## src/rtl/pipe_skid_stage.sv

```systemverilog
// Two-entry skid buffer stage: main register drives the output, skid catches the
// payload accepted while downstream stalls so in_ready_o can be a pure state decode.
module pipe_skid_stage #(
    parameter int                   PAYLOAD_W      = 188,
    parameter bit                   CLEAR_ON_FLUSH = 1'b1,
    parameter logic [PAYLOAD_W-1:0] FLUSH_VAL      = '0,
    parameter int                   CNT_W          = 16
) (
    input  logic                 clk_i,
    input  logic                 rst_i,
    input  logic                 flush_i,
    input  logic                 in_valid_i,
    output logic                 in_ready_o,
    input  logic [PAYLOAD_W-1:0] in_data_i,
    output logic                 out_valid_o,
    input  logic                 out_ready_i,
    output logic [PAYLOAD_W-1:0] out_data_o,
    output logic [1:0]           occupancy_o,
    output logic [CNT_W-1:0]     stall_cnt_o
);

    typedef enum logic [1:0] {
        EMPTY = 2'd0,
        ONE   = 2'd1,
        FULL  = 2'd2
    } state_t;

    state_t               state_q, state_d;
    logic [PAYLOAD_W-1:0] main_q, skid_q;
    logic [CNT_W-1:0]     stall_q;
    logic                 accept, take;
    logic                 ld_main_in, ld_main_skid, ld_main_flush, ld_skid;

    // Handshake outputs decode the state register only, no input-to-output paths.
    assign in_ready_o  = (state_q != FULL);
    assign out_valid_o = (state_q != EMPTY);
    assign occupancy_o = state_q;
    assign out_data_o  = main_q;
    assign stall_cnt_o = stall_q;

    assign accept = in_valid_i & in_ready_o;
    assign take   = out_valid_o & out_ready_i;

    always_ff @(posedge clk_i or posedge rst_i) begin
        if (rst_i) state_q <= EMPTY;
        else       state_q <= state_d;
    end

    always_comb begin
        state_d       = state_q;
        ld_main_in    = 1'b0;
        ld_main_skid  = 1'b0;
        ld_main_flush = 1'b0;
        ld_skid       = 1'b0;
        if (flush_i) begin
            state_d       = EMPTY;
            ld_main_flush = CLEAR_ON_FLUSH;
        end else begin
            case (state_q)
                EMPTY: if (accept) begin
                    ld_main_in = 1'b1;
                    state_d    = ONE;
                end
                ONE: begin
                    if (accept && take) begin
                        ld_main_in = 1'b1;
                    end else if (accept) begin
                        ld_skid = 1'b1;
                        state_d = FULL;
                    end else if (take) begin
                        state_d = EMPTY;
                    end
                end
                FULL: if (take) begin
                    ld_main_skid = 1'b1;
                    state_d      = ONE;
                end
                default: state_d = EMPTY;
            endcase
        end
    end

    always_ff @(posedge clk_i or posedge rst_i) begin
        if (rst_i) begin
            main_q <= '0;
            skid_q <= '0;
        end else begin
            if (ld_main_flush)     main_q <= FLUSH_VAL;
            else if (ld_main_in)   main_q <= in_data_i;
            else if (ld_main_skid) main_q <= skid_q;
            if (ld_skid) skid_q <= in_data_i;
        end
    end

    // Counts upstream stalls independent of flush; sticks at all-ones.
    always_ff @(posedge clk_i or posedge rst_i) begin
        if (rst_i)
            stall_q <= '0;
        else if (in_valid_i && !in_ready_o && (stall_q != {CNT_W{1'b1}}))
            stall_q <= stall_q + 1'b1;
    end

endmodule

```

## config.mk

```make
export PLATFORM = asap7
export DESIGN_NAME = pipe_skid_stage
export DESIGN_NICKNAME = d
export VERILOG_FILES = /design/src/rtl/pipe_skid_stage.sv
export SDC_FILE = /design/constraint.sdc
export NUM_CORES = 1
export LEC_CHECK = 0
export BUFFER_PORTS_ARGS = -buffer_cell BUFx2_ASAP7_75t_R
export CELL_PAD_IN_SITES_DETAIL_PLACEMENT = 2
export CELL_PAD_IN_SITES_GLOBAL_PLACEMENT = 2
export CORE_UTILIZATION = 42
export CORNER = TC
export DETAILED_ROUTE_END_ITERATION = 12
export GPL_TIMING_DRIVEN = 0
export HOLD_SLACK_MARGIN = 10.0
export PLACE_DENSITY = 0.86
export SETUP_SLACK_MARGIN = 5.0
export SYNTH_ARGS = -nofsm -noshare
export SYNTH_HDL_FRONTEND = slang
export SYNTH_SLANG_ARGS = --single-unit
```

## constraint.sdc

```tcl
# times in ps, capacitances in fF
create_clock -name clk_i -period 3300 [get_ports clk_i]
set_clock_uncertainty 20 [all_clocks]
set_input_delay 660 -clock clk_i [delete_from_list [all_inputs] [get_ports clk_i]]
set_output_delay 660 -clock clk_i [all_outputs]
set_load 5 [all_outputs]
```

## asap7_excerpts/config.mk

```make
# From asap7/config.mk (excerpt)
# The design's config.mk overrides what is set with ?=.
export DONT_USE_CELLS          = *x1p*_ASAP7* *xp*_ASAP7*
export DONT_USE_CELLS          += SDF* ICG*
export IO_PLACER_H             ?= M4
export IO_PLACER_V             ?= M5
export MIN_ROUTING_LAYER       ?= M2
export MIN_CLK_ROUTING_LAYER   ?= M4
export MAX_ROUTING_LAYER       ?= M7
```

## asap7_excerpts/tech.lef

```lef
# From asap7/lef/asap7_tech_1x_201209.lef (excerpt)
LAYER M2
  TYPE ROUTING ;
  DIRECTION HORIZONTAL ;
  WIDTH 0.018 ;
  PITCH 0.045 0.036 ;
END M2
LAYER M3
  TYPE ROUTING ;
  DIRECTION VERTICAL ;
  PITCH 0.036 ;
  WIDTH 0.018 ;
END M3
LAYER M4
  TYPE ROUTING ;
  DIRECTION HORIZONTAL ;
  PITCH 0.048 ;
  WIDTH 0.024 ;
END M4
LAYER M5
  TYPE ROUTING ;
  DIRECTION VERTICAL ;
  PITCH 0.048 ;
  WIDTH 0.024 ;
END M5
LAYER M6
  TYPE ROUTING ;
  DIRECTION HORIZONTAL ;
  PITCH 0.064 ;
  WIDTH 0.032 ;
END M6
LAYER M7
  TYPE ROUTING ;
  DIRECTION VERTICAL ;
  PITCH 0.064 ;
  WIDTH 0.032 ;
  TYPE ROUTING ;
  DIRECTION VERTICAL ;
END M7
# From asap7/lef/asap7sc7p5t_28_R_1x_220121a.lef (excerpt)
SITE asap7sc7p5t
  CLASS CORE ;
  SIZE 0.054 BY 0.270 ;
END asap7sc7p5t
```

## asap7_excerpts/setRC.tcl

```tcl
# From asap7/setRC.tcl (excerpt)
# kohm/um and fF/um, for estimates until the routed wires are extracted.
set_layer_rc -layer M2 -resistance 4.62311E-02 -capacitance 1.84542E-01
set_layer_rc -layer M3 -resistance 3.63251E-02 -capacitance 1.53955E-01
set_layer_rc -layer M4 -resistance 2.03083E-02 -capacitance 1.89434E-01
set_layer_rc -layer M5 -resistance 1.93005E-02 -capacitance 1.71593E-01
set_layer_rc -layer M6 -resistance 1.18619E-02 -capacitance 1.76146E-01
set_layer_rc -layer M7 -resistance 1.25311E-02 -capacitance 1.47030E-01
set_wire_rc -signal -resistance 3.23151E-02 -capacitance 1.73323E-01
set_wire_rc -clock -resistance 5.13971E-02 -capacitance 1.44549E-01
```

## asap7_excerpts/cells.lib

```liberty
/* An excerpt, not the whole library; the values are those that the flow read. It holds, for a
   selection of cell families, the type with the most instances after synthesis (run 1). It also
   covers part of the worst setup path after synthesis (run 1). Delay tables are given for some arcs
   of that path, cut to the rows and columns near its slews and loads. Where several tables fit an
   arc's edges, the slowest sets its delay; tables that set no delay on this path are left out. The
   other tables are samples, cut to their first index points. Units and nominal conditions, the same
   in each file, are given once. Other cells, attributes and tables are omitted. */
/* asap7/lib/NLDM/asap7sc7p5t_AO_RVT_TT_nldm_211120.lib.gz */
library (asap7sc7p5t_AO_RVT_TT_nldm_211120) {
  delay_model : table_lookup;
  capacitive_load_unit (1,ff);
  leakage_power_unit : "1pW";
  time_unit : "1ps";
  voltage_unit : "1V";
  nom_temperature : 25;
  nom_voltage : 0.7;
  operating_conditions (PVT_0P7V_25C) {
    process : 1;
    temperature : 25;
    voltage : 0.7;
  }
  lu_table_template (delay_template_7x7_x1) {
    variable_1 : input_net_transition;
    variable_2 : total_output_net_capacitance;
  }
  cell (AO21x1_ASAP7_75t_R) {
    area : 0.08748;
    leakage_power () {
      value : 121.333;
    }
    pin (Y) {
      direction : output;
      function : "(A1 * A2) + (B)";
      max_capacitance : 46.08;
      timing () {
        related_pin : "A1";
        timing_sense : positive_unate;
        timing_type : combinational;
        cell_fall (delay_template_7x7_x1) {
          index_1 ("10, 20");
          index_2 ("0.72, 1.44, 2.88");
          values ( \
            "21.1685, 24.2102, 29.479", \
            "24.4273, 27.4572, 32.7291" \
          );
        }
      }
      timing () {
        related_pin : "B";
        timing_sense : positive_unate;
        timing_type : combinational;
        when : "(!A1 * A2)";
        cell_fall (delay_template_7x7_x1) {
          index_1 ("20, 40");
          index_2 ("0.72, 1.44, 2.88");
          values ( \
            "24.6174, 27.6486, 32.9208", \
            "28.9417, 32.0751, 37.433" \
          );
        }
      }
    }
    pin (A1) {
      direction : input;
      capacitance : 0.556025;
      rise_capacitance : 0.556025;
      fall_capacitance : 0.547479;
    }
    pin (A2) {
      direction : input;
      capacitance : 0.57002;
      rise_capacitance : 0.57002;
      fall_capacitance : 0.56961;
    }
    pin (B) {
      direction : input;
      capacitance : 0.570737;
      rise_capacitance : 0.56451;
      fall_capacitance : 0.570737;
    }
  }
  cell (AOI22x1_ASAP7_75t_R) {
    area : 0.1458;
    pin (Y) {
      direction : output;
      function : "(!A1 * !B1) + (!A1 * !B2) + (!A2 * !B1) + (!A2 * !B2)";
      max_capacitance : 46.08;
      timing () {
        related_pin : "B2";
        timing_sense : negative_unate;
        timing_type : combinational;
        when : "(!A1 * A2 * B1)";
        cell_rise (delay_template_7x7_x1) {
          index_1 ("10, 20");
          index_2 ("0.72, 1.44, 2.88");
          values ( \
            "13.3971, 16.3207, 22.0386", \
            "15.877, 18.8783, 24.6317" \
          );
        }
      }
    }
    pin (A1) {
      direction : input;
      capacitance : 1.07125;
      rise_capacitance : 1.07125;
      fall_capacitance : 1.05369;
    }
    pin (A2) {
      direction : input;
      capacitance : 1.20547;
      rise_capacitance : 1.20541;
      fall_capacitance : 1.20547;
    }
    pin (B1) {
      direction : input;
      capacitance : 0.977455;
      rise_capacitance : 0.977455;
      fall_capacitance : 0.976512;
    }
    pin (B2) {
      direction : input;
      capacitance : 1.12135;
      rise_capacitance : 1.10734;
      fall_capacitance : 1.12135;
    }
  }
}
/* asap7/lib/NLDM/asap7sc7p5t_INVBUF_RVT_TT_nldm_220122.lib.gz */
library (asap7sc7p5t_INVBUF_RVT_TT_nldm_211120) {
  lu_table_template (delay_template_7x7_x1) {
    variable_1 : input_net_transition;
    variable_2 : total_output_net_capacitance;
  }
  cell (BUFx2_ASAP7_75t_R) {
    area : 0.0729;
    pin (Y) {
      direction : output;
      function : "A";
      max_capacitance : 92.16;
      timing () {
        related_pin : "A";
        timing_sense : positive_unate;
        timing_type : combinational;
        cell_fall (delay_template_7x7_x1) {
          index_1 ("5, 10, 20");
          index_2 ("1.44, 2.88, 5.76");
          values ( \
            "18.469, 21.5177, 26.7805", \
            "20.1543, 23.2247, 28.4881", \
            "23.8343, 26.8191, 32.0155" \
          );
        }
      }
    }
    pin (A) {
      direction : input;
      capacitance : 0.534279;
      rise_capacitance : 0.534279;
      fall_capacitance : 0.53423;
    }
  }
  cell (BUFx3_ASAP7_75t_R) {
    area : 0.08748;
    pin (Y) {
      direction : output;
      function : "A";
      max_capacitance : 92.16;
      timing () {
        related_pin : "A";
        timing_sense : positive_unate;
        timing_type : combinational;
        cell_fall (delay_template_7x7_x1) {
          index_1 ("5, 10, 20, 40");
          index_2 ("2.88, 5.76");
          values ( \
            "18.8667, 22.6254", \
            "20.5664, 24.3236", \
            "24.2364, 27.9728", \
            "30.5576, 34.4179" \
          );
        }
      }
    }
    pin (A) {
      direction : input;
      capacitance : 0.62959;
      rise_capacitance : 0.62959;
      fall_capacitance : 0.629566;
    }
  }
  cell (BUFx6f_ASAP7_75t_R) {
    area : 0.1458;
    pin (Y) {
      direction : output;
      function : "A";
      max_capacitance : 184.32;
      timing () {
        related_pin : "A";
        timing_sense : positive_unate;
        timing_type : combinational;
        cell_fall (delay_template_7x7_x1) {
          index_1 ("5, 10, 20, 40");
          index_2 ("5.76, 11.52");
          values ( \
            "18.1043, 21.8641", \
            "19.9362, 23.7036", \
            "23.4789, 27.2467", \
            "29.6023, 33.501" \
          );
        }
      }
    }
    pin (A) {
      direction : input;
      capacitance : 1.20287;
      rise_capacitance : 1.20169;
      fall_capacitance : 1.20287;
    }
  }
  cell (INVx1_ASAP7_75t_R) {
    area : 0.04374;
    leakage_power () {
      value : 51.1588;
    }
    pin (Y) {
      direction : output;
      function : "!A";
      max_capacitance : 46.08;
    }
    pin (A) {
      direction : input;
      capacitance : 0.619928;
      rise_capacitance : 0.619928;
      fall_capacitance : 0.619647;
    }
  }
}
/* asap7/lib/NLDM/asap7sc7p5t_OA_RVT_TT_nldm_211120.lib.gz */
library (asap7sc7p5t_OA_RVT_TT_nldm_211120) {
  cell (OA21x2_ASAP7_75t_R) {
    area : 0.10206;
    leakage_power () {
      value : 177.822;
    }
    pin (Y) {
      direction : output;
      function : "(A1 * B) + (A2 * B)";
      max_capacitance : 92.16;
    }
    pin (A1) {
      direction : input;
      capacitance : 0.554684;
      rise_capacitance : 0.547145;
      fall_capacitance : 0.554684;
    }
    pin (A2) {
      direction : input;
      capacitance : 0.584891;
      rise_capacitance : 0.583924;
      fall_capacitance : 0.584891;
    }
    pin (B) {
      direction : input;
      capacitance : 0.572654;
      rise_capacitance : 0.572654;
      fall_capacitance : 0.565111;
    }
  }
}
/* asap7/lib/NLDM/asap7sc7p5t_SEQ_RVT_TT_nldm_220123.lib */
library (asap7sc7p5t_SEQ_RVT_TT_nldm_220123) {
  power_lut_template (passive_power_template_7x1) {
    variable_1 : input_transition_time;
  }
  cell (DFFASRHQNx1_ASAP7_75t_R) {
    area : 0.37908;
    leakage_power () {
      value : 288.555;
    }
    pin (QN) {
      direction : output;
      function : "IQN";
      max_capacitance : 46.08;
    }
    pin (CLK) {
      direction : input;
      capacitance : 0.462899;
      rise_capacitance : 0.462899;
      fall_capacitance : 0.461096;
      internal_power () {
        when : "(!D * !RESETN * !SETN * !QN)";
        rise_power (passive_power_template_7x1) {
          index_1 ("5, 10, 20");
          values ( \
            "0.267014, 0.264108, 0.259228" \
          );
        }
      }
    }
    pin (D) {
      direction : input;
      capacitance : 0.561679;
      rise_capacitance : 0.561679;
      fall_capacitance : 0.558755;
    }
    pin (RESETN) {
      direction : input;
      capacitance : 0.73979;
      rise_capacitance : 0.73979;
      fall_capacitance : 0.737324;
    }
    pin (SETN) {
      direction : input;
      capacitance : 1.07945;
      rise_capacitance : 1.07724;
      fall_capacitance : 1.07945;
    }
    ff (IQN,IQNN) {
      clear : "!SETN";
      clocked_on : "CLK";
      next_state : "!D";
      preset : "!RESETN";
    }
  }
}
/* asap7/lib/NLDM/asap7sc7p5t_SIMPLE_RVT_TT_nldm_211120.lib.gz */
library (asap7sc7p5t_SIMPLE_RVT_TT_nldm_211120) {
  lu_table_template (delay_template_7x7_x1) {
    variable_1 : input_net_transition;
    variable_2 : total_output_net_capacitance;
  }
  power_lut_template (power_template_7x7_x1) {
    variable_1 : input_transition_time;
    variable_2 : total_output_net_capacitance;
  }
  cell (NAND2x1_ASAP7_75t_R) {
    area : 0.08748;
    leakage_power () {
      value : 91.2355;
    }
    pin (Y) {
      direction : output;
      function : "(!A) + (!B)";
      max_capacitance : 46.08;
      internal_power () {
        related_pin : "B";
        rise_power (power_template_7x7_x1) {
          index_1 ("5, 10");
          index_2 ("0.72, 1.44");
          values ( \
            "0.193895, 0.201608", \
            "0.186267, 0.19231" \
          );
        }
      }
    }
    pin (A) {
      direction : input;
      capacitance : 0.990183;
      rise_capacitance : 0.990183;
      fall_capacitance : 0.953971;
    }
    pin (B) {
      direction : input;
      capacitance : 0.990331;
      rise_capacitance : 0.988843;
      fall_capacitance : 0.990331;
    }
  }
  cell (OR2x2_ASAP7_75t_R) {
    area : 0.08748;
    pin (Y) {
      direction : output;
      function : "(A) + (B)";
      max_capacitance : 92.16;
      timing () {
        related_pin : "B";
        timing_sense : positive_unate;
        timing_type : combinational;
        cell_fall (delay_template_7x7_x1) {
          index_1 ("5, 10");
          index_2 ("1.44, 2.88");
          values ( \
            "22.7402, 26.1801", \
            "24.0987, 27.5225" \
          );
        }
      }
    }
    pin (A) {
      direction : input;
      capacitance : 0.506717;
      rise_capacitance : 0.495458;
      fall_capacitance : 0.506717;
    }
    pin (B) {
      direction : input;
      capacitance : 0.520764;
      rise_capacitance : 0.520764;
      fall_capacitance : 0.519559;
    }
  }
}
```

---- Word level (Yosys, flattened, before mapping) ----
Cells that the tools add are included.
cells by class
  equal/unequal tests ..................... 8
  bitwise gates (word level) .............. 2
  muxes and demuxes ....................... 21
  add/sub/neg operators ................... 1
  reduce and logical (&&, ||, !) cells .... 8
operators by type and width
  operator                                                         count
  188-bit 2-to-1 mux                                               3
  16-bit by 1-bit adder with 16-bit output, second input constant  1
  16-bit != test, second input constant                            1
  2-bit 2-to-1 mux                                                 6
  1-bit 2-to-1 mux                                                 10
  3-bit != test, second input constant                             3
  2-bit one-hot mux with 3 select lines                            1
  4-bit != test, second input constant                             1
  4-bit AND reduction                                              1
  1-bit logical AND                                                3
  3-bit nonzero test                                               1
  1-bit bitwise AND                                                2
  2-bit by 1-bit == test with 1-bit output, second input constant  1
  2-bit == test, second input constant                             1
  2-bit logical NOT                                                1
  2-bit != test, second input constant                             1
  1-bit one-hot mux with 2 select lines                            1
  2-bit nonzero test                                               1
  1-bit logical NOT                                                1
storage, ports and cells
  flip-flop bits (word level) ............. 394
  output and inout bits ................... 208
  input port bits ......................... 193
  logic and storage cells ................. 44

---- Depth between registers and ports, before layout ----
Gate-level depths: netlist (run 1).
  depth in word-level cells ............... 8
  gate-level depth with buffers ........... 8
  depth with buffers taken out ............ 4

---- Least setup slack after synthesis (run 1) ----
Ideal clock, no wire load.
  path kind ............................... in2reg
  start point ............................. input port out_ready_i
  end point ............................... register main_q[0] (netlist: out_data_o[0])
  path buffers ............................ 3
  setup slack ............................. 2425.6 ps
  stages on the path ...................... 7
  data arrival time ....................... 825.9 ps
  data required time ...................... 3251.5 ps
  library setup time ...................... 28.5 ps
  cell sequence ........................... OR2x2 AO21x1 BUFx6f BUFx3 BUFx2 AO21x1 AOI22x1
on the way
  cells in the longest elaborated chain, start to end .. 7
  elaborated cells on any way between the ends .. 11
  those cells by class .................... mux: 8; bitwise: 1; reduce/logical: 2
RTL lines
  item                                   RTL line  source
  start: declaration                     16        input logic out_ready_i,
  1-bit bitwise AND *                    42        assign take = out_valid_o & out_ready_i;
  1-bit logical AND                      65        if (accept && take) begin
  1-bit 2-to-1 mux                       65
  1-bit one-hot mux with 2 select lines  59        case (state_q)
  1-bit 2-to-1 mux                       55        if (flush_i) begin
  188-bit 2-to-1 mux                     89        else if (ld_main_in) main_q <= in_data_i;
  188-bit 2-to-1 mux                     88        if (ld_main_flush) main_q <= FLUSH_VAL;
  end signal: assignment                 89
  end signal: assignment                 90        else if (ld_main_skid) main_q <= skid_q;
  end: declaration                       29        logic [PAYLOAD_W-1:0] main_q, skid_q;
Mark *: on every way between the ends. The rest lies on a longest branch, timed or not.
A chain may end at the register's enable or synchronous reset.

---- Worst setup path in the final report (run 1) ----
  start point ............................. register state_q[1] (netlist: occupancy_o[1])
  end point ............................... output port in_ready_o
on the way
  cells in the longest elaborated chain, start to end .. 1
RTL lines
  item                      RTL line  source
  start: declaration        28        state_t state_q, state_d;
  start signal: assignment  46        else state_q <= state_d;
  2-bit != test             35        assign in_ready_o = (state_q != FULL);
  end: declaration          13        output logic in_ready_o,
No other way between the ends.

---- Cells and area after synthesis (run 1), for the excerpt's cell types ----
instances and area
  cell              count  area of all instances (um2)
  DFFASRHQNx1       394    149.358
  NAND2x1           381    33.330
  INVx1             209    9.142
  OA21x2            190    19.391
  AO21x1            190    16.621
  AOI22x1           189    27.556
  BUFx2             56     4.082
  BUFx3             34     2.974
  BUFx6f            30     4.374
  OR2x2             2      0.175
  other types (19)  61     7.800
  total             1736   274.804

---- Worst setup path after synthesis (run 1), arc by arc ----
Ideal clock, no wire load.
launch
  path kind ............................... in2reg
  input arrival ........................... 660.0 ps
arc by arc
  cell     pins     edges         input slew (ps)  fanout  load (fF)  cell delay (ps)
  OR2x2    B to Y   fall to fall  0.0              4       2.61       24.2
  AO21x1   A1 to Y  fall to fall  16.0             1       1.20       25.1
  BUFx6f   A to Y   fall to fall  13.0             9       5.84       21.1
  BUFx3    A to Y   fall to fall  11.4             10      5.34       24.3
  BUFx2    A to Y   fall to fall  16.6             10      5.71       30.7
  AO21x1   B to Y   fall to fall  23.5             1       1.12       27.1
  AOI22x1  B2 to Y  fall to rise  12.8             1       0.56       13.4
at the end point
  data arrival time ....................... 825.9 ps
  data required time ...................... 3251.5 ps
  setup slack ............................. 2425.6 ps

==> results by group, run 1 <==
Placement
  • Placed instance area: 331 sq um
  • IO Port Bufs: 400
  • Post-DP HPWL: about 5700 um
  • Post-Place Worst Slack: 2359 ps
  • Placer Congestion: 0.573
  • Placed instance count: 2772

Detailed routing
  • DRT Wirelength: 7630 um
  • DRC: 0
  • Drt wl/cell: 2.71 um
  • Final ANT Viol Nets: 0
  • 1st-pass router iterations: 4
  • DR vias: 19800
  • Via density: between 7 and 8
  • First DRT Iteration DRCs: roughly 310

Final layout
  • Finished Layout Cells: between 2000 and 3000
  • Final Core Density: 52.5%
  • Fraction of layout cells with a size suffix above 1: 30.4%
  • Area grow syn2layout: 23.9%
  • Ant diodes: 0
  • Final instance area: 341 sq um
  • Final Net Count: 2754

Setup path
  • R2R depth: 7
  • Crit path arrival time: between 200 and 300 ps
  • Worst path required time: between 2000 and 3000 ps
  • CP Class: flop to output pin
  • Worst setup SP type: flop
  • CP Max Fanout: 6
  • Setup crit end kind: output pin

Timing
  • Min setup slack post-route: 2365 ps
  • Setup TNS: 0 ps
  • Worst rel slew slack: 60.2%
  • Hold slack final: 36.4 ps
  • Tcrit/Tclk final: 28.3%
  • Slew Limit Fails: 0
  • Tmin final: 935 ps
  • RSZ-0062 raised after global routing: no
  • Hold Vio Cnt, Final: 0
  • Final setup viols: 0
  • Worst Tran Pin Value: between 100 and 150 ps
  • Max Fclk: 1070 MHz

Die
  • Starting density of the core: 42.4%
  • Die span in y: 27.6 um
  • Core Rows: 94
  • IO Count: around 400
  • Die ar.: 761 sq um
  • Chip Width: 27.6 um
  • Core area: 648 sq um

Power and ir drop
  • Total power: 384 uW
  • VDD IR max: 0.469 mV
  • Pwr dens: 1130 mW/mm^2
  • Leakage power: 231 nW

Min path
  • Worst Hold Depth: 1
  • Worst hold path type: flop to flop

Logic synthesis
  • Async set-or-reset flop fraction in the synthesized netlist: 100%
  • Distinct cell type count after synthesis: 29
  • Ys Warns: 1
  • Most numerous cell in the Yosys netlist: DFFASRHQNx1
  • Ys flop type: DFFASRHQNx1
  • Cells after synthesis: 1736
  • Synth top area cells: DFFASRHQNx1 (54%), NAND2x1 (12%), AOI22x1 (10%), OA21x2 (7.1%), AO21x1 (6.0%)
  • Area leader, netlist: DFFASRHQNx1
  • Top cells by count, synth: DFFASRHQNx1 (394), NAND2x1 (381), INVx1 (209), AO21x1 (190), OA21x2 (190)
  • Mean Syn Cell Area: between 0.15 and 0.2 sq um
  • Mapped cell area: 275 sq um
  • Register area share after synthesis: 54.4%
  • Proportion of netlist area held by the largest area contributor: 54.4%
  • FF+latch count, synth: 394

Global route
  • Largest net degree at the start of global routing: 61
  • Vias in the first global route: 19700
  • First-pass GRT wire length: 11500 um
  • Total grt overflow: 0
  • Total Routing Usage GR: roughly an eighth

CTS
  • CTS Hold Bufs: 0
  • CTS tree: done
  • Clock-pin transition on the worst setup and hold timing paths: 19 ps
  • CTS buffer count: 23
  • Number of gates resized after cts: 0
  • Post-CTS Setup Inserts: 0
  • H-Tree Level Count: 1
  • Clock Root Buffer: BUFx8
  • Clk Latency, worst-skew pair: 96 ps
  • Bufs on Longest Clock Path: 3
  • Clk sinks: ~390

Status
  • Status: completed

Job
  • Max Cap Violations: 0
logic make-up after synthesis:
family / synth area share [%]
other: 0.0159
buffers and inverters: 8.18
XOR/XNOR: 0.600
AO/OA/AOI/OAI: 23.5
AND/OR/NAND/NOR: 13.4
flip-flops: 54.4
placed cells by master (no fill, tap or decap), types with 4 or more instances in the layout:
cell type / n
BUFx6f: 30
OR4x1: 11
BUFx2: 459
DFFASRHQNx1: 394
BUFx12f: 5
BUFx4f: 4
BUFx10: 4
OR3x1: 6
BUFx8: 8
OA21x2: 190
AOI22x1: 189
BUFx3: 34
TIEHIx1: 394
NAND2x1: 381
INVx1: 208
BUFx24: 7
AO21x1: 190
XNOR2x2: 7
BUFx16f: 20
flip-flops by register name, indices dropped and copies added (netlist names):
register / count
occupancy_o: 2
stall_cnt_o: 16
out_data_o: 188
skid_q: 188
final cells by class:
type                    count  area (sq um)
tie cells                 394          17.2
clock buffers              35          8.85
repair buffers            407          32.2
plain buffers             129          13.2
multi-input cells        1001           103
inverters                 211          9.32
clock inverters             6         0.539
well taps                 236          6.88
fillers                  4273           308
flip-flops and latches    394           149
metal layers:
| metal | track usage [%] | wire length, um | vias up |
|---|---|---|---|
| M1 | - | - | 6946 |
| M4 | 3.47 | 783 | 246 |
| M6 | 0 | 0 | 0 |
| M2 | 26.8 | 2770 | 11400 |
| M7 | 0 | 0 | - |
| M5 | 3.14 | 348 | 2 |
| M3 | 24.6 | 3730 | 1182 |
final timing paths:
path / from / end / slack, ps
max reg2reg: occupancy_o[0]$_DFFE_PP0P_ / skid_q[69]$_DFFE_PP0P_ / 2933
min in group asynchronous: rst_i / skid_q[155]$_DFFE_PP0P_ / 568
min: out_data_o[155]$_DFFE_PP0P_ / out_data_o[155]$_DFFE_PP0P_ / 36
min reg2reg: out_data_o[155]$_DFFE_PP0P_ / out_data_o[155]$_DFFE_PP0P_ / 36
max: occupancy_o[1]$_DFFE_PP0P_ / in_ready_o / 2365
max in group asynchronous: rst_i / out_data_o[67]$_DFFE_PP0P_ / 2479
worst max-delay path, stage by stage, from the launching register on:
cell	delay, ps
DFFASRHQNx1	83
INVx3	20
NAND2x1	21
BUFx2	33
report_power, final:
group          internal, mW  total (mW)  switching, mW
sequential            0.154       0.174         0.0200
combinational        0.0480       0.103         0.0552
clock                0.0565       0.107         0.0503
total                 0.259       0.384          0.125
(Power assumes the default switching activity.)
==> run 2: changes to the inputs <==
--- a/config.mk
+++ b/config.mk
@@ -5,15 +5,16 @@
 export SDC_FILE = /design/constraint.sdc
 export NUM_CORES = 1
 export LEC_CHECK = 0
+export ABC_AREA = 1
 export BUFFER_PORTS_ARGS = -buffer_cell BUFx2_ASAP7_75t_R
 export CELL_PAD_IN_SITES_DETAIL_PLACEMENT = 2
 export CELL_PAD_IN_SITES_GLOBAL_PLACEMENT = 2
-export CORE_UTILIZATION = 42
+export CORE_UTILIZATION = 38
 export CORNER = TC
 export DETAILED_ROUTE_END_ITERATION = 12
 export GPL_TIMING_DRIVEN = 0
 export HOLD_SLACK_MARGIN = 10.0
-export PLACE_DENSITY = 0.86
+export PLACE_DENSITY = 0.79
 export SETUP_SLACK_MARGIN = 5.0
 export SYNTH_ARGS = -nofsm -noshare
 export SYNTH_HDL_FRONTEND = slang
==> constraint.sdc (replaced) <==
# times in ps, capacitances in fF
create_clock -name clk_i -period 970 [get_ports clk_i]
set_clock_uncertainty 20 [all_clocks]
set_input_delay 194 -clock clk_i [delete_from_list [all_inputs] [get_ports clk_i]]
set_output_delay 194 -clock clk_i [all_outputs]
set_load 5 [all_outputs]
==> run 2 against run 1 <==
  * Power grew to 4.8 times the previous value
  * Combinational power grew to 6.1 times the previous value
  * Clock-buffer cell count increased by 3
  * Global-route usage decreased by 0.50 points
  * Via count rose by 2.1%
  * Final cell count up 1.9%
  * Die area grew 9.7%
  * Setup slack got worse by 1900 ps
  * Routed wire length grew 5.5%
  * Cell area is essentially flat
  * Critical endpoint unchanged
  * Largest power group unchanged
==> results by group, run 2 <==
Placement
  • Placed instance count: 2824 (+1.9%)
  • Post-DP HPWL: 6000 um (+4.6%)
  • Placed instance area: 330 sq um (-0.34%)
  • Post-Place Worst Slack: 432 ps (-1926 ps)
  • IO Port Bufs: 400 (unchanged)
  • Placer Congestion: 0.582 (+1.6%)

Detailed routing
  • Final ANT Viol Nets: 0 (unchanged)
  • DR vias: 20200 (+2.1%)
  • DRC: 0 (unchanged)
  • First DRT Iteration DRCs: 430 (+41%)
  • Top sig layer: M7
  • 1st-pass router iterations: 4 (unchanged)
  • DR WL M4: 789 um (+0.77%)
  • Via density: 7.04 (+0.16%)
  • DRT Wirelength: 8050 um (+5.5%)
  • M3 wire length: 3890 um (+4.3%)
  • M2 WL: 2960 um (+7.1%)
  • Drt wl/cell: 2.81 um (+3.6%)

Die
  • Starting density of the core: 38.3% (-4.1 points)
  • Die span in y: 28.9 um (+4.7%)
  • Die ar.: 834 sq um (+9.7%)
  • Core area: 717 sq um (+11%)
  • Core Rows: 99 (+5.3%)
  • Chip Width: 28.9 um (+4.7%)
  • IO Count: 401 (unchanged)

Final layout
  • Final Net Count: 2795 (+1.5%)
  • Most frequent cells in the layout: BUFx2 (500), DFFASRHQNx1 (394), TIEHIx1 (394)
  • Area grow syn2layout: 23.9% (about the same)
  • Final Core Density: 47.4% (-5.1 points)
  • Final instance area: 340 sq um (about the same)
  • Ant diodes: 0 (unchanged)
  • Finished Layout Cells: 2867 (+1.9%)
  • Commonest non-fill, non-tap cell in the layout: BUFx2
  • Fraction of layout cells with a size suffix above 1: 25.4% (-5.0 points)

Setup path
  • Crit path arrival time: 259 ps (+4 ps)
  • Critical path, cell by cell: INVx2 > NOR2x1 > INVx1 > BUFx2
  • CP Class: flop to output pin
  • Largest delay share family, worst path: flip-flops
  • Reg-to-reg slack, setup: 564 ps (-2369 ps)
  • Worst path required time: 756 ps (-1864 ps)
  • Worst Path Buf+Inv: 3 (+1)
  • Critical path's slowest cell: DFFASRHQNx1
  • Setup crit end kind: output pin
  • Worst path max stage delay: 76 ps (-6 ps)
  • CP Max Fanout: 4 (-2)
  • Worst setup SP type: flop

Timing
  • Worst rel slew slack: 23.8% (-36 points)
  • Max Fclk: 2110 MHz
  • Slew Limit Fails: 0 (unchanged)
  • Tcrit/Tclk final: between 40% and 50%
  • Tmin final: 473 ps
  • Min setup slack post-route: 497 ps (-1868 ps)
  • Worst Tran Pin Value: 244 ps (+117 ps)
  • RSZ-0062 raised after global routing: no
  • Final setup viols: 0 (unchanged)
  • Hold Vio Cnt, Final: 0 (unchanged)

CTS
  • Bufs on Longest Clock Path: 3 (unchanged)
  • Clock-pin transition on the worst setup and hold timing paths: 17 ps (-2 ps)
  • H-Tree Level Count: 1 (unchanged)
  • Post-CTS Setup Inserts: 0 (unchanged)
  • CTS buffer count: 24 (+4.3%)
  • CTS Hold Bufs: 0 (unchanged)
  • Clk sinks: 394 (unchanged)
  • CTS tree: done
  • Clock Root Buffer: BUFx8
  • Number of gates resized after cts: 0 (unchanged)
  • Clk Latency, worst-skew pair: 96 ps (about the same)

Logic synthesis
  • Ys Warns: 1 (unchanged)
  • Most numerous cell in the Yosys netlist: DFFASRHQNx1
  • Synth top area cells: DFFASRHQNx1 (54%), AOI22x1 (10%), AO21x1 (9.8%), NOR2x1 (6.8%), NAND2x1 (4.7%)
  • Proportion of netlist area held by the largest area contributor: 54.4% (about the same)
  • Async set-or-reset flop fraction in the synthesized netlist: 100% (unchanged)
  • FF+latch count, synth: 394 (unchanged)
  • Mapped cell area: 275 sq um (about the same)
  • Distinct cell type count after synthesis: 22 (-24%)
  • Mean Syn Cell Area: 0.154 sq um (-2.5%)
  • Ys flop type: DFFASRHQNx1
  • Top cells by count, synth: DFFASRHQNx1 (394), AO21x1 (308), INVx1 (214), NOR2x1 (214), AOI22x1 (188)
  • Cells after synthesis: 1779 (+2.5%)
  • Register area share after synthesis: 54.4% (about the same)
  • Area leader, netlist: DFFASRHQNx1

Global route
  • Total grt overflow: 0 (unchanged)
  • Vias in the first global route: 20000 (+1.5%)
  • First-pass GRT wire length: 11900 um (+3.4%)
  • Total Routing Usage GR: 11.3% (-0.50 points)
  • Largest net degree at the start of global routing: 88 (+44%)

Job
  • Max Cap Violations: 0 (unchanged)

Power and ir drop
  • Pwr dens: 5370 mW/mm^2 (+380%)
  • VDD IR max: 2.10 mV (+350%)
  • Leakage power: 215 nW (-7.2%)

Min path
  • Worst hold path type: flop to flop

Status
  • Status: completed
[run 2: cell types whose count changed after synthesis, moves of 68 or more]
cell and delta:
AOI21x1 +72, NOR2x1 +211, NAND2x1 -233, OR2x2 +68, OA21x2 -190, AO21x1 +118
[run 2: layout make-up]
cell class,count,area (sq um)
Buffer,125,9.54
Multi-Input combinational cell,1042,106
Clock buffer,38,9.56
Inverter,217,9.64
Tie cell,394,17.2
Clock inverter,5,0.685
Timing Repair Buffer,404,30.9
Tap cell,248,7.23
Sequential cell,394,149
Fill cell,4558,377
[run 2: worst paths after layout]
check                                            from                     endpoint  cells past startpoint
setup / recovery           occupancy_o[0]$_DFFE_PP0P_                   in_ready_o                      4
hold / removal             out_data_o[91]$_DFFE_PP0P_   out_data_o[91]$_DFFE_PP0P_                      1
setup reg to reg           occupancy_o[1]$_DFFE_PP0P_  out_data_o[168]$_DFFE_PP0P_                      7
hold reg to reg            out_data_o[91]$_DFFE_PP0P_   out_data_o[91]$_DFFE_PP0P_                      1
max in group asynchronous                       rst_i       skid_q[12]$_DFFE_PP0P_                      4
min in group asynchronous                       rst_i  out_data_o[153]$_DFFE_PP0P_                      2
[run 2: kinds of logic (layout without fill, tap and decap cells)]
kind of cell	after synthesis	count (layout)	share of synthesized area, %
compound gates	583	583	23.5
simple gates	446	446	14.4
flops	394	394	54.4
buf+inv	342	789	6.95
xor+xnor	13	13	0.759
other cells	1	394	0.0159
[run 2: routing by layer]
layer  GRT usage [%]  vias to the layer above
M2              25.6                    11700
M1                 -                     7042
M6                 0                        4
M3              23.0                     1194
M5              3.43                        4
M4              3.56                      282
M7                 0                        -
[run 2: metrics by stage]
stage	hold slack, ps	setup TNS (ps)	total power, mW
after floorplan	36.4	0	1.30
after global placement	38.1	-395	1.44
after detailed placement	38.2	0	1.45
after CTS	38.1	0	1.84
after global routing	38.7	0	1.89
final	37.8	0	1.83
[run 2: where the power goes]
group,leakage (nW),internal [mW],total (mW),switching [mW]
registers,67.8,0.683,0.814,0.130
logic,132,0.278,0.630,0.352
clock network,15.3,0.207,0.384,0.177
total,215,1.17,1.83,0.660
==> run 3: changes to the inputs <==
==> constraint.sdc (replaced) <==
# times in ps, capacitances in fF
create_clock -name clk_i -period 469 [get_ports clk_i]
set_clock_uncertainty 20 [all_clocks]
set_input_delay 93.8 -clock clk_i [delete_from_list [all_inputs] [get_ports clk_i]]
set_output_delay 93.8 -clock clk_i [all_outputs]
set_load 5 [all_outputs]
==> run 3 against run 2 <==
  * The run now ends with slew limit unresolved
  * Sequential share of layout area down 1.8 points
  * Cell area up 4.2%
  * Combinational power up 110%
  * Clock-buffer cell count unchanged
  * Largest cell class unchanged
==> results by group, run 3 (synthesized netlist as in run 2, its figures left out) <==
Setup path
  • Critical path, cell by cell: NAND2x1 > OAI21x1 > NOR2x1 > BUFx3 > BUFx3 > AOI21x1 > AOI22x1
  • Stages on the worst setup path: 7 (+3)
  • CP Max Fanout: 10 (+6)
  • CP Launch Point: occupancy_o[1]$_DFFE_PP0P_
  • Reg-to-reg slack, setup: 68 ps (-496 ps)
  • Worst Path Buf+Inv: 2 (-1)
  • Worst path required time: 517 ps (-239 ps)
  • Critical path's slowest cell: DFFASRHQNx1
  • Reg-to-reg critical path endpoint: out_data_o[36]$_DFFE_PP0P_
  • CP Class: flop to flop
  • R2r startpoint: occupancy_o[1]$_DFFE_PP0P_
  • Setup crit end kind: flop
  • Most frequent cell on the critical path: BUFx3
  • Largest delay share family, worst path: simple AND/OR/NAND/NOR gates
  • R2R depth: 7 (unchanged)
  • Crit path arrival time: 449 ps (+190 ps)
  • Worst setup SP type: flop
  • Critical Path Sink: out_data_o[36]$_DFFE_PP0P_
  • Worst path max stage delay: 81 ps (+5 ps)

Timing
  • Tcrit/Tclk final: between 80% and 90%
  • RSZ-0062 raised after global routing: no
  • Worst Tran Pin Value: 329 ps (+84.7 ps)
  • Tmin final: approximately 400 ps
  • Setup TNS: 0 ps (unchanged)
  • Slew Limit Fails: 25 (+25)
  • Worst rel slew slack: -2.72% (-26 points)
  • Hold slack final: 16.2 ps (-21.7 ps)
  • Hold Vio Cnt, Final: 0 (unchanged)
  • Final setup viols: 0 (unchanged)
  • Max Fclk: 2490 MHz

CTS
  • Clock-pin transition on the worst setup and hold timing paths: 17 ps (about the same)
  • Clk Latency, worst-skew pair: 97 ps (about the same)
  • Number of gates resized after cts: 0 (unchanged)
  • Clk sinks: 394 (unchanged)
  • CTS tree: done
  • CTS buffer count: 24 (unchanged)
  • H-Tree Level Count: 1 (unchanged)
  • Clock Root Buffer: BUFx8
  • Bufs on Longest Clock Path: 3 (unchanged)

Final layout
  • Fraction of layout cells with a size suffix above 1: 30.6% (+5.2 points)
  • Seq. cell area: 149 sq um (unchanged)
  • Finished Layout Cells: 3064 (+6.9%)
  • Fillers: 4768 (+4.6%)
  • Most frequent cells in the layout: BUFx2 (697), DFFASRHQNx1 (394), TIEHIx1 (394)
  • Ant diodes: 0 (unchanged)
  • Final Net Count: 2993 (+7.1%)
  • Area grow syn2layout: 29.2%
  • Footprint of the multi-input gates: 106 sq um (unchanged)
  • Commonest non-fill, non-tap cell in the layout: BUFx2

Power and ir drop
  • VDD IR max: 4.31 mV (+110%)
  • Total power: 3.82 mW (+110%)
  • Leakage power: 228 nW (+6.3%)
  • Pwr dens: 10800 mW/mm^2 (+100%)

Die
  • Core Rows: 99 (unchanged)
  • Die span in y: 28.9 um (unchanged)
  • Die ar.: 834 sq um (unchanged)
  • Core area: 717 sq um (unchanged)
  • IO Count: 401 (unchanged)
  • Chip Width: 28.9 um (unchanged)
  • Starting density of the core: 38.3% (unchanged)

Placement
  • Placer Congestion: 0.555 (-4.6%)
  • Placed instance count: 2823 (-0.035%)
  • Post-DP HPWL: 5900 um (-1.6%)
  • IO Port Bufs: 400 (unchanged)

Detailed routing
  • DR WL M4: 696 um (-12%)
  • DRT Wirelength: 8480 um (+5.3%)
  • DRC: 0 (unchanged)
  • Drt wl/cell: 2.77 um (-1.4%)
  • M2 WL: 3120 um (+5.3%)
  • M3 wire length: 4330 um (+12%)
  • First DRT Iteration DRCs: 453 (+5.3%)
  • Final ANT Viol Nets: 0 (unchanged)
  • DR vias: 21200 (+5.0%)
  • Via density: 6.91 (-1.8%)
  • 1st-pass router iterations: 4 (unchanged)

Job
  • Max Cap Violations: 0 (unchanged)

Status
  • Status: complete, but fails checks
  • Failing checks: slew limit

Global route
  • First-pass GRT wire length: 12700 um (+6.2%)
  • Largest net degree at the start of global routing: 126 (+43%)
  • Total Routing Usage GR: 12.0% (+0.69 points)
  • Vias in the first global route: 21000 (+5.3%)
  • Total grt overflow: 0 (unchanged)

Min path
  • Worst hold path type: input port to flop
[run 3: layout make-up]
type	instances	area share, %
Sequential cell	394	42.1
Multi-Input combinational cell	1042	29.9
Timing Repair Buffer	602	12.8
Tie cell	394	4.86
Inverter	217	2.74
Clock buffer	38	2.71
Buffer	125	2.69
Tap cell	248	2.04
Clock inverter	4	0.164
[run 3: worst min-delay path by stage]
stage	endpoint	from	cells past startpoint	slack (ps)
after floorplan	out_data_o[100]$_DFFE_PP0P_	out_data_o[100]$_DFFE_PP0P_	1	36
after global placement	out_data_o[56]$_DFFE_PP0P_	out_data_o[56]$_DFFE_PP0P_	1	38
after detailed placement	out_data_o[132]$_DFFE_PP0P_	out_data_o[132]$_DFFE_PP0P_	1	38
after CTS	skid_q[14]$_DFFE_PP0P_	in_data_i[14]	3	10
after global routing	skid_q[79]$_DFFE_PP0P_	in_data_i[79]	3	10
final	skid_q[33]$_DFFE_PP0P_	in_data_i[33]	3	16
[run 3: timing repair]
item,in CTS,in global routing
endpoints found under the hold margin,439,2
setup buffers,0,0
hold buffers,196,2
[run 3: routing by layer]
metal | GRT usage, % | vias up | share of wire (%)
M1 | - | 7437 | -
M2 | 26.9 | 12300 | 37
M3 | 25.9 | 1174 | 51
M4 | 3.10 | 279 | 8.2
M5 | 2.66 | 2 | 3.8
M6 | 0 | 0 | 0
M7 | 0 | - | 0
[run 3: report_power, final]
| part | switching (mW) | internal, mW |
|---|---|---|
| sequential | 0.273 | 1.41 |
| combinational | 0.744 | 0.596 |
| clock | 0.365 | 0.428 |
[run 3: worst min-delay path, delay by kind of cell]
| family | cells | cell delay, ps |
|---|---|---|
| AO/OA/AOI/OAI | 1 | 20 |
| buffers and inverters | 2 | 33 |
[run 3: through the flow]
step	area, sq um	util (%)	worst slack (ps)
final	355	49.4	68.1
after global placement	328	45.8	-84.3
after CTS	354	49.4	62.7
after global routing	355	49.4	50.5
after detailed placement	330	46.0	38.7
after floorplan	292	-	92.0
